[config.mk]
export PLATFORM = asap7
export DESIGN_NAME = mem_port_arbiter
export DESIGN_NICKNAME = d
export VERILOG_FILES = /design/src/rtl/mem_port_arbiter.sv
export SDC_FILE = /design/constraint.sdc
export NUM_CORES = 1
export LEC_CHECK = 0
export ABC_CLOCK_PERIOD_IN_PS = 1050
export BUFFER_PORTS_ARGS = -buffer_cell BUFx4_ASAP7_75t_R
export CAP_MARGIN = 20
export CORE_UTILIZATION = 50
export CORNER = TC
export CTS_CLUSTER_SIZE = 20
export DETAILED_ROUTE_END_ITERATION = 8
export PLACE_DENSITY = 0.8
export SLEW_MARGIN = 10
export SYNTH_ARGS = -nofsm -noshare
export SYNTH_HDL_FRONTEND = slang
export SYNTH_SLANG_ARGS = --single-unit
[constraint.sdc]
# times in ps, capacitances in fF
create_clock -name clk -period 1050 [get_ports clk]
set_input_delay 0 -clock clk [delete_from_list [all_inputs] [get_ports clk]]
set_output_delay 0 -clock clk [all_outputs]
set_load 5 [all_outputs]
[src/rtl/mem_port_arbiter.sv]
// Single-port memory arbiter between the instruction-fetch and data paths.
// Round-robin on ties, fixed wait-state access, one-cycle ack per transaction.
module mem_port_arbiter #(
  parameter int ADDR_W      = 32,
  parameter int DATA_W      = 32,
  parameter int WAIT_CYCLES = 2
) (
  input  logic              clk,
  input  logic              reset,
  input  logic              if_req,
  input  logic [ADDR_W-1:0] if_addr,
  output logic              if_ack,
  output logic [DATA_W-1:0] if_rdata,
  input  logic              dm_req,
  input  logic              dm_we,
  input  logic [ADDR_W-1:0] dm_addr,
  input  logic [DATA_W-1:0] dm_wdata,
  output logic              dm_ack,
  output logic [DATA_W-1:0] dm_rdata,
  output logic [ADDR_W-1:0] mem_addr,
  output logic              mem_re,
  output logic              mem_we,
  output logic [DATA_W-1:0] mem_wdata,
  input  logic [DATA_W-1:0] mem_rdata,
  output logic              busy
);

  typedef enum logic [1:0] {IDLE, ACCESS, DONE} state_t;

  state_t            state, state_nxt;
  logic [3:0]        cnt;
  logic              last_dm;
  logic              we_r;
  logic [ADDR_W-1:0] addr_r;
  logic [DATA_W-1:0] wdata_r;
  logic              grant, grant_dm;

  always_comb begin
    state_nxt = state;
    grant     = 1'b0;
    grant_dm  = last_dm;
    case (state)
      IDLE: begin
        if (if_req || dm_req) begin
          grant     = 1'b1;
          grant_dm  = (if_req && dm_req) ? ~last_dm : dm_req;
          state_nxt = ACCESS;
        end
      end
      ACCESS:  if (cnt == 4'd0) state_nxt = DONE;
      DONE:    state_nxt = IDLE;
      default: state_nxt = IDLE;
    endcase
  end

  // last_dm doubles as the owner of the in-flight transaction.
  always_ff @(posedge clk or posedge reset) begin
    if (reset) begin
      state    <= IDLE;
      cnt      <= 4'd0;
      last_dm  <= 1'b1;
      we_r     <= 1'b0;
      addr_r   <= '0;
      wdata_r  <= '0;
      if_rdata <= '0;
      dm_rdata <= '0;
    end else begin
      state <= state_nxt;
      if (grant) begin
        addr_r  <= grant_dm ? dm_addr : if_addr;
        if (grant_dm) wdata_r <= dm_wdata;
        we_r    <= grant_dm & dm_we;
        last_dm <= grant_dm;
        cnt     <= 4'(WAIT_CYCLES - 1);
      end else if (state == ACCESS) begin
        if (cnt != 4'd0) cnt <= cnt - 4'd1;
        else if (!we_r) begin
          if (last_dm) dm_rdata <= mem_rdata;
          else         if_rdata <= mem_rdata;
        end
      end
    end
  end

  assign mem_addr  = addr_r;
  assign mem_wdata = wdata_r;
  assign mem_re    = (state == ACCESS) & ~we_r;
  assign mem_we    = (state == ACCESS) &  we_r;
  assign if_ack    = (state == DONE) & ~last_dm;
  assign dm_ack    = (state == DONE) &  last_dm;
  assign busy      = (state != IDLE);

endmodule

# ---- Yosys cells after proc, flatten, opt, wreduce, memory -nomap -nowiden
# Index checks and enable logic that the tools add are counted.
dict set report classes {
  n_addsub 1
  n_eq_ne 4
  n_mux 12
  bitwise_logic 9
  n_reduce_logical 13
}
# cell count
set op_table {}
lappend op_table {{$mux W32} 1}
lappend op_table {{$mux W4} 3}
lappend op_table {{$reduce_and A5 Y1} 2}
lappend op_table {{$reduce_and A2 Y1} 3}
lappend op_table {{$reduce_bool A2 Y1} 3}
lappend op_table {{$and A1 B1 Y1} 5}
lappend op_table {{$mux W1} 5}
lappend op_table {{$logic_not A4 Y1} 1}
lappend op_table {{$mux W2} 2}
lappend op_table {{$ne A2 B2 Y1 const B} 2}
lappend op_table {{$not A1 Y1} 4}
lappend op_table {{$pmux W2 S2} 1}
lappend op_table {{$reduce_bool A4 Y1} 1}
lappend op_table {{$sub A4 B1 Y4 const B} 1}
lappend op_table {{$eq A2 B1 Y1 const B} 1}
lappend op_table {{$eq A2 B2 Y1 const B} 1}
lappend op_table {{$logic_not A2 Y1} 1}
lappend op_table {{$logic_and A1 B1 Y1} 1}
lappend op_table {{$logic_or A1 B1 Y1} 1}
dict set report word_totals {
  ff_bits 136
}

# ---- Logic depth before layout (Yosys ltp)
# Gate-level depths: netlist (run 1).
dict set report logic_depth {
  ltp_word 5
  ltp_mapped 7
  ltp_nobuf 4
}

# ---- Least setup slack after synthesis (run 1)
# No wires, ideal clock.
dict set report synth_timing {
  path_type {reg-to-reg}
  from {register cnt[0]}
  to {register dm_rdata[0]}
  t_arrival_ps 239.2
  required_ps 1031.2
  setup_slack_ps 792.0
  path_stages_with_launch 6
  synth_period_minus_slack_ps 258.0
  cell_sequence {DFFASRHQNx1 > AND4x2 > AND5x1 > BUFx3 > OR2x2 > OA21x2}
}
dict set report synth_via {
  elab_chain_cells 3
}
# element line_no
set synth_rtl {}
lappend synth_rtl {{from (decl)} 31} ;# logic [3:0] cnt;
lappend synth_rtl {{from (signal assigned)} 74} ;# cnt <= 4'(WAIT_CYCLES - 1);
lappend synth_rtl {{from (signal assigned)} 76} ;# if (cnt != 4'd0) cnt <= cnt - 4'd1;
lappend synth_rtl {{$reduce_bool A4 Y1} 76}
lappend synth_rtl {{$not A1 Y1 (no source line)} -}
lappend synth_rtl {{$reduce_and A5 Y1 (no source line)} -}
lappend synth_rtl {{to (signal assigned)} 78} ;# if (last_dm) dm_rdata <= mem_rdata;
lappend synth_rtl {{to (decl)} 19} ;# output logic [DATA_W-1:0] dm_rdata,
# No other way between the ends.
# A chain may end at the register's enable or synchronous reset.

# ---- Final worst setup path (run 1)
dict set report layout_timing {
  from {register last_dm}
  to {register wdata_r[23], in the netlist mem_wdata[23]}
}
dict set report layout_via {
  elab_chain_cells 5
}
# element line_no
set layout_rtl {}
lappend layout_rtl {{from (decl)} 32} ;# logic last_dm;
lappend layout_rtl {{from (signal assigned)} 73} ;# last_dm <= grant_dm;
lappend layout_rtl {{$not A1 Y1 (no source line)} -}
lappend layout_rtl {{$mux W1} 46} ;# grant_dm = (if_req && dm_req) ? ~last_dm : dm_req;
lappend layout_rtl {{$mux W1} 44} ;# if (if_req || dm_req) begin
lappend layout_rtl {{$mux W1 (*)} 42} ;# case (state)
lappend layout_rtl {{$reduce_and A2 Y1 (no source line) (*)} -}
lappend layout_rtl {{to (signal assigned)} 71} ;# if (grant_dm) wdata_r <= dm_wdata;
lappend layout_rtl {{to (decl)} 35} ;# logic [DATA_W-1:0] wdata_r;
# Mark *: on every way between the ends. The rest lies on a longest branch, timed or not.

==> summary.md, run 1 <==
| Metric | Value |
|---|---|
| Status | `completed` |
| Relative slew slack | `19.6%` |
| R2R cell count | `6` |
| Design internal power | `686 uW` |
| Mapped Area | `96.9 um^2` |
| Pin slew with the least headroom to its limit | `257 ps` |
| Setup crit end kind | `flop` |
| Hold Path Class | `primary input to flop` |
| Post-synthesis cell type count | `26` |
| CTS tree | `built` |
| Initial Util | `50.7%` |
| Post-CTS sizing | `0` |
| CTS buffer count | `17` |
| IO Count | `266` |
| # diodes | `0` |
| H-tree levels | `4` |
| Min Clock Period, post-route | `594 ps` |
| Initial drt markers | `220` |
| Post-synthesis async set-or-reset flop share | `100%` |
| Switching pwr | `438 uW` |
| Hold buffers post-CTS | `235` |
| Die Wd | `15.9 um` |
| Endpoints failing setup | `0` |
| Fin crit share | `56.6%` |
| Area leader, netlist | `DFFASRHQNx1` |
| R2R Path End | `mem_wdata[23]` |
| Layout cell share with drive strength beyond 1 | `65.3%` |
| Router iterations before antenna repair | `4` |
| Vias/cell | `6.30` |
| Clock Sinks | `136` |
| P&R area growth vs syn | `66.7%` |
| Wirelength per Cell | `2.04 um` |
| Final ANT Viol Nets | `0` |
| Grt M4 use | `5.54%` |
| Comb pwr share | `58.7%` |
| Share of total power in the clock network | `13.9%` |
| GR Util M2 | `26.8%` |
| Core Area | `191 um^2` |
| Mean Syn Cell Area | `0.144 um^2` |
| Max-cap violation count | `0` |
| RSZ-0062 raised after global routing | `false` |
| VDD IR max | `2150 uV` |
| Global Route M3 Usage | `28.5%` |
| Total number of vias | `9622` |
| Number of global-route vias before repair | `8623` |
| Overall Power | `1.12 mW` |
| Area contributors post-synth | `DFFASRHQNx1 (53%), OA21x2 (14%), OA211x2 (7.7%)` |
| Total gr overflow | `0` |
| Arr. time, crit path | `660 ps` |
| Critical Path RT | `1115 ps` |
| Max-slew violations | `0` |
| Post-CTS Setup Inserts | `0` |
| Overall Global Routing Usage | `13.4%` |
| First-pass GRT wire length | `4270 um` |
| TNS Setup | `0 ps` |
| RR Startpoint | `last_dm` |
| Most common cell in the netlist | `INVx1` |
| Count of final hold-check violations | `0` |
| Final Worst Setup Slack | `456 ps` |
| Total die area | `254 um^2` |
| Worst-path clk slew | `16 ps` |
| Part of the power in registers | `27.5%` |
| Yosys warns | `1` |
| IO buf count | `265` |
| Layout Nets | `1546` |
| Commonest cells post-synth | `INVx1 (137), DFFASRHQNx1 (136), OA21x2 (130), OA211x2 (64), OR2x2 (64)` |
| Peak Freq | `1.68 GHz` |
| Number of synthesized register bits | `136` |
| Final Instance Area | `162 um^2` |
| # DRC | `0` |
| DRT Wirelength | `3120 um` |
| Pre-CTS WS | `484 ps` |
| Sw Ratio | `39.0%` |
| Clock Path Buffers | `2` |
| Crit path launch type | `flop` |
| Final Skew | `4.89 ps` |
| R2R Setup Slk | `456 ps` |
| Hold path startpoint | `dm_req` |
| Crit-path max FO | `64` |
| DP HPWL | `1610 um` |
| Clock Root Buffer | `BUFx4` |
| Routed M3 length | `1630 um` |
| Rows | `51` |
| Hold Path End | `state[0]` |
| Post-synthesis sequential area ratio | `53.2%` |
| Gpl congestion | `0.550` |
| Lkg Pwr | `129 nW` |
| Ys flop type | `DFFASRHQNx1` |
| M2 Routed Length | `884 um` |
| M4 Wirelength | `428 um` |
| Mapped Cells | `675` |
| Top cell type's share of synthesized area | `53.2%` |
| DP Area | `129 um^2` |
| Skew-Pair Late Insertion Delay | `84 ps` |
| Hold path depth | `3` |
| CP Class | `flop to flop` |
| Largest net degree at the start of global routing | `76` |
| Global route hottest layer | `M3` |
| Die Span Y | `15.9 um` |
| Pwr dens | `6960 mW/mm^2` |
[how the worst max path moves through the flow]
stage | start | to | cells past startpoint
3_3_place_gp | last_dm | dm_rdata[24] | 4
2_1_floorplan | reset | last_dm | 1
4_1_cts | last_dm | dm_rdata[2] | 5
6_report | last_dm | mem_wdata[23] | 6
3_5_place_dp | last_dm | dm_rdata[20] | 4
5_1_grt | last_dm | mem_wdata[22] | 6
[per-layer routing]
layer  share of wire (%)  vias to the layer above
M6                     0                        0
M1                     -                     3515
M3                    52                      895
M7                     0                        -
M4                    14                      193
M5                   5.7                        0
M2                    28                     5019
[cell type report]
class                   instances  area (um^2)
fillers                       692         29.5
multi-input cells             353         35.2
tie cells                     136         5.95
well taps                     102         2.97
repair buffers                631         53.8
flip-flops and latches        136         51.6
inverters                     138         6.09
clock inverters                12         2.08
clock buffers                  20         3.95
[critical path, cell delays in order, from the launching register on]
cell and delay, ps:
DFFASRHQNx1 157, INVx1 158, AO21x2 63, BUFx3 74
NAND2x1 41, OA21x2 28, BUFx2 19
[sequential cells by signal (all words and copies together), names as in the netlist]
signal and count:
cnt 4, dm_rdata 32, if_rdata 32, last_dm 1
mem_addr 32, mem_wdata 32, state 2, we_r 1
[cells in the final DEF, fill, tap and decap left out, types with 2 or more instances in the layout]
cell type / instances
AND3x1: 7
TIEHIx1: 136
OR2x2: 64
INVx5: 3
CKINVDCx5p33: 4
INVx1: 136
AND2x2: 2
OR5x2: 2
INVx3: 2
OA21x2: 130
NAND2x1: 36
OA211x2: 64
OR3x1: 2
BUFx2: 364
BUFx3: 2
AND5x1: 2
DFFASRHQNx1: 136
BUFx4: 266
AO21x1: 35
BUFx10: 18
INVx4: 2
[kinds of logic (layout without fill, tap and decap cells)]
kind of cell,Yosys count,after routing,synth area share [%]
simple gates,119,119,11.1
flops,136,136,53.2
xor+xnor,1,1,0.165
compound gates,233,233,25.1
other cells,1,136,0.0451
buf+inv,185,801,10.5
[through the flow]
| step | util (%) | std cells | hold slack [ps] |
|---|---|---|---|
| 3_3_place_gp | 67.5 | 1132 | 34.6 |
| 2_1_floorplan | - | 810 | 10.7 |
| 4_1_cts | 79.6 | 1399 | -53.7 |
| 5_1_grt | 84.6 | 1528 | 0.0759 |
| 6_report | 84.6 | 1528 | 2.68 |
| 3_5_place_dp | 67.5 | 1132 | 34.8 |
[power by group through the flow]
stage	logic, mW	registers [mW]	clock network [mW]
global placement	0.566	0.306	0
detailed placement	0.570	0.308	0
global route	0.678	0.312	0.161
floorplan	0.422	0.297	0
CTS	0.624	0.304	0.156
finish	0.659	0.309	0.156
Note: power is estimated with default switching activity, not from simulation.
==> run 2, diff against run 1 <==
Settings changed: ABC_CLOCK_PERIOD_IN_PS 1050 to 600.
Clock period 1050 ps to 600 ps, I/O delays scaled along.
==> summary.md, run 2 (synthesis results as in run 1) <==
| Metric | Value |
|---|---|
| Max-slew violations | `0 (unchanged)` |
| Crit path launch type | `flop` |
| Number of global-route vias before repair | `8567 (-0.65%)` |
| DP HPWL | `1630 um (+1.2%)` |
| Skew-Pair Late Insertion Delay | `84 ps (about the same)` |
| Lkg Pwr | `129 nW (about the same)` |
| H-tree levels | `4 (unchanged)` |
| Worst-path cell chain | `BUFx3 > AND5x1 > OR2x2 > OA21x2 > BUFx2` |
| Post-CTS sizing | `0 (unchanged)` |
| Pin slew with the least headroom to its limit | `257 ps (-0.490 ps)` |
| Largest stage delay, worst path | `132 ps (-26 ps)` |
| Failing checks | `hold timing` |
| # DRC | `0 (unchanged)` |
| Most frequent cells in the layout | `BUFx2 (360), BUFx4 (266), INVx1 (136), DFFASRHQNx1 (136), TIEHIx1 (136)` |
| TNS Setup | `0 ps (unchanged)` |
| Initial drt markers | `171 (-22%)` |
| Arr. time, crit path | `501 ps (-159 ps)` |
| Vias/cell | `6.30 (unchanged)` |
| Count of final hold-check violations | `2 (+2)` |
| Router iterations before antenna repair | `6 (+2)` |
| CTS buffer count | `17 (unchanged)` |
| Gpl congestion | `0.548 (-0.44%)` |
| Critical Path RT | `665 ps (-451 ps)` |
| Relative slew slack | `19.8% (+0.15 points)` |
| Pwr dens | `12100 mW/mm^2 (+75%)` |
| Min Clock Period, post-route | `436 ps (-158 ps)` |
| Peak Freq | `2.29 GHz (+36%)` |
| Final Instance Area | `162 um^2 (about the same)` |
| Clock Sinks | `136 (unchanged)` |
| # diodes | `0 (unchanged)` |
| CP Class | `flop to flop` |
| Endpoints failing setup | `0 (unchanged)` |
| Clock Root Buffer | `BUFx4` |
| VDD IR max | `3730 uV (+74%)` |
| Die Wd | `15.9 um (unchanged)` |
| Clock Path Buffers | `2 (unchanged)` |
| Overall Power | `1.96 mW (+74%)` |
| CTS tree | `built` |
| Initial Util | `50.7% (unchanged)` |
| DRT Wirelength | `3060 um (-1.9%)` |
| Rows | `51 (unchanged)` |
| Max-cap violation count | `0 (unchanged)` |
| Setup crit end kind | `flop` |
| Fin crit share | `72.6% (+16 points)` |
| Wirelength per Cell | `2.00 um (-1.9%)` |
| RSZ-0062 raised after global routing | `false` |
| IO buf count | `265 (unchanged)` |
| Total gr overflow | `0 (unchanged)` |
| Die Span Y | `15.9 um (unchanged)` |
| Overall Global Routing Usage | `13.1% (-0.27 points)` |
| First-pass GRT wire length | `4190 um (-1.9%)` |
| Largest net degree at the start of global routing | `102 (+34%)` |
| Core Area | `191 um^2 (unchanged)` |
| RR Startpoint | `last_dm` |
| P&R area growth vs syn | `66.7% (about the same)` |
| Layout cell share with drive strength beyond 1 | `65.3% (unchanged)` |
| Final Hold Slack | `-1.12 ps (-3.81 ps)` |
| Final Skew | `5.45 ps (+0.557 ps)` |
| Worst-path clk slew | `16 ps (about the same)` |
| Layout Nets | `1546 (unchanged)` |
| Hold Path Class | `primary input to asynchronous set/reset pin` |
| Total number of vias | `9622 (unchanged)` |
| Total die area | `254 um^2 (unchanged)` |
| DP Area | `129 um^2 (+0.32%)` |
| Crit path from | `last_dm` |
| Slowest cell on crit path | `AND5x1` |
| Final ANT Viol Nets | `0 (unchanged)` |
| Crit-path max FO | `32 (-50%)` |
| IO Count | `266 (unchanged)` |
| Most common cell after layout, fill and taps aside | `BUFx2` |
| Status | `finished with violations` |
## run 2: cell count changes in the layout (fill, tap and decap cells not counted), sizes merged
cell,change
BUF,-1
INV,+1
## run 2: power breakdown
group | switching [mW] | internal, mW | total [mW]
registers | 0.0675 | 0.466 | 0.533
logic | 0.573 | 0.588 | 1.16
clock network | 0.126 | 0.141 | 0.267
## run 2: final timing paths
kind	cells after the start	slack (ps)	endpoint
min in group clk	5	8	mem_addr[21]
hold reg to reg	1	60	cnt[2]
setup / recovery	5	164	if_rdata[30]
setup reg to reg	5	164	if_rdata[30]
max in group asynchronous	5	430	dm_rdata[0]
hold / removal	4	-1	mem_addr[21]
## run 2: layout make-up
cell class	count	area, um^2
inverter	138	6.09
fill	702	29.5
tie	136	5.95
multi-input combinational	353	35.2
clock inverter	13	2.19
tap	102	2.97
sequential	136	51.6
timing repair buffer	631	53.9
clock buffer	19	3.72
## run 2: worst max-delay path: cells and delay by family, from the launching register on
family / cells / cell delay (ps)
AOI/OAI and AO/OA: 1 / 24
buffers and inverters: 2 / 74
DFF: 1 / 112
and+or+nand+nor: 2 / 185
## run 2: what timing repair did
item	4_1_cts	5_1_grt
setup buffers	0	0
hold buffers	235	125
endpoints found under the hold margin	231	178
## run 2: through the flow
| stage | util [%] | cells | hold slack [ps] | worst slack (ps) |
|---|---|---|---|---|
| 6_report | 84.5 | 1528 | -1.12 | 164 |
| 3_3_place_gp | 67.7 | 1136 | 34.6 | 205 |
| 5_1_grt | 84.5 | 1528 | 1.48 | 155 |
| 4_1_cts | 79.8 | 1403 | -53.5 | 184 |
| 3_5_place_dp | 67.7 | 1136 | 34.8 | 203 |
| 2_1_floorplan | - | 810 | 10.7 | 82.5 |
## run 2: metal layers
metal	wire (um)	part of all wire (%)	GRT usage [%]	vias to the layer above
M4	415	14	5.38	184
M2	850	28	26.2	5048
M5	149	4.9	4.34	0
M7	0	0	0	-
M6	0	0	0	0
M3	1650	54	28.1	875
M1	-	-	-	3515
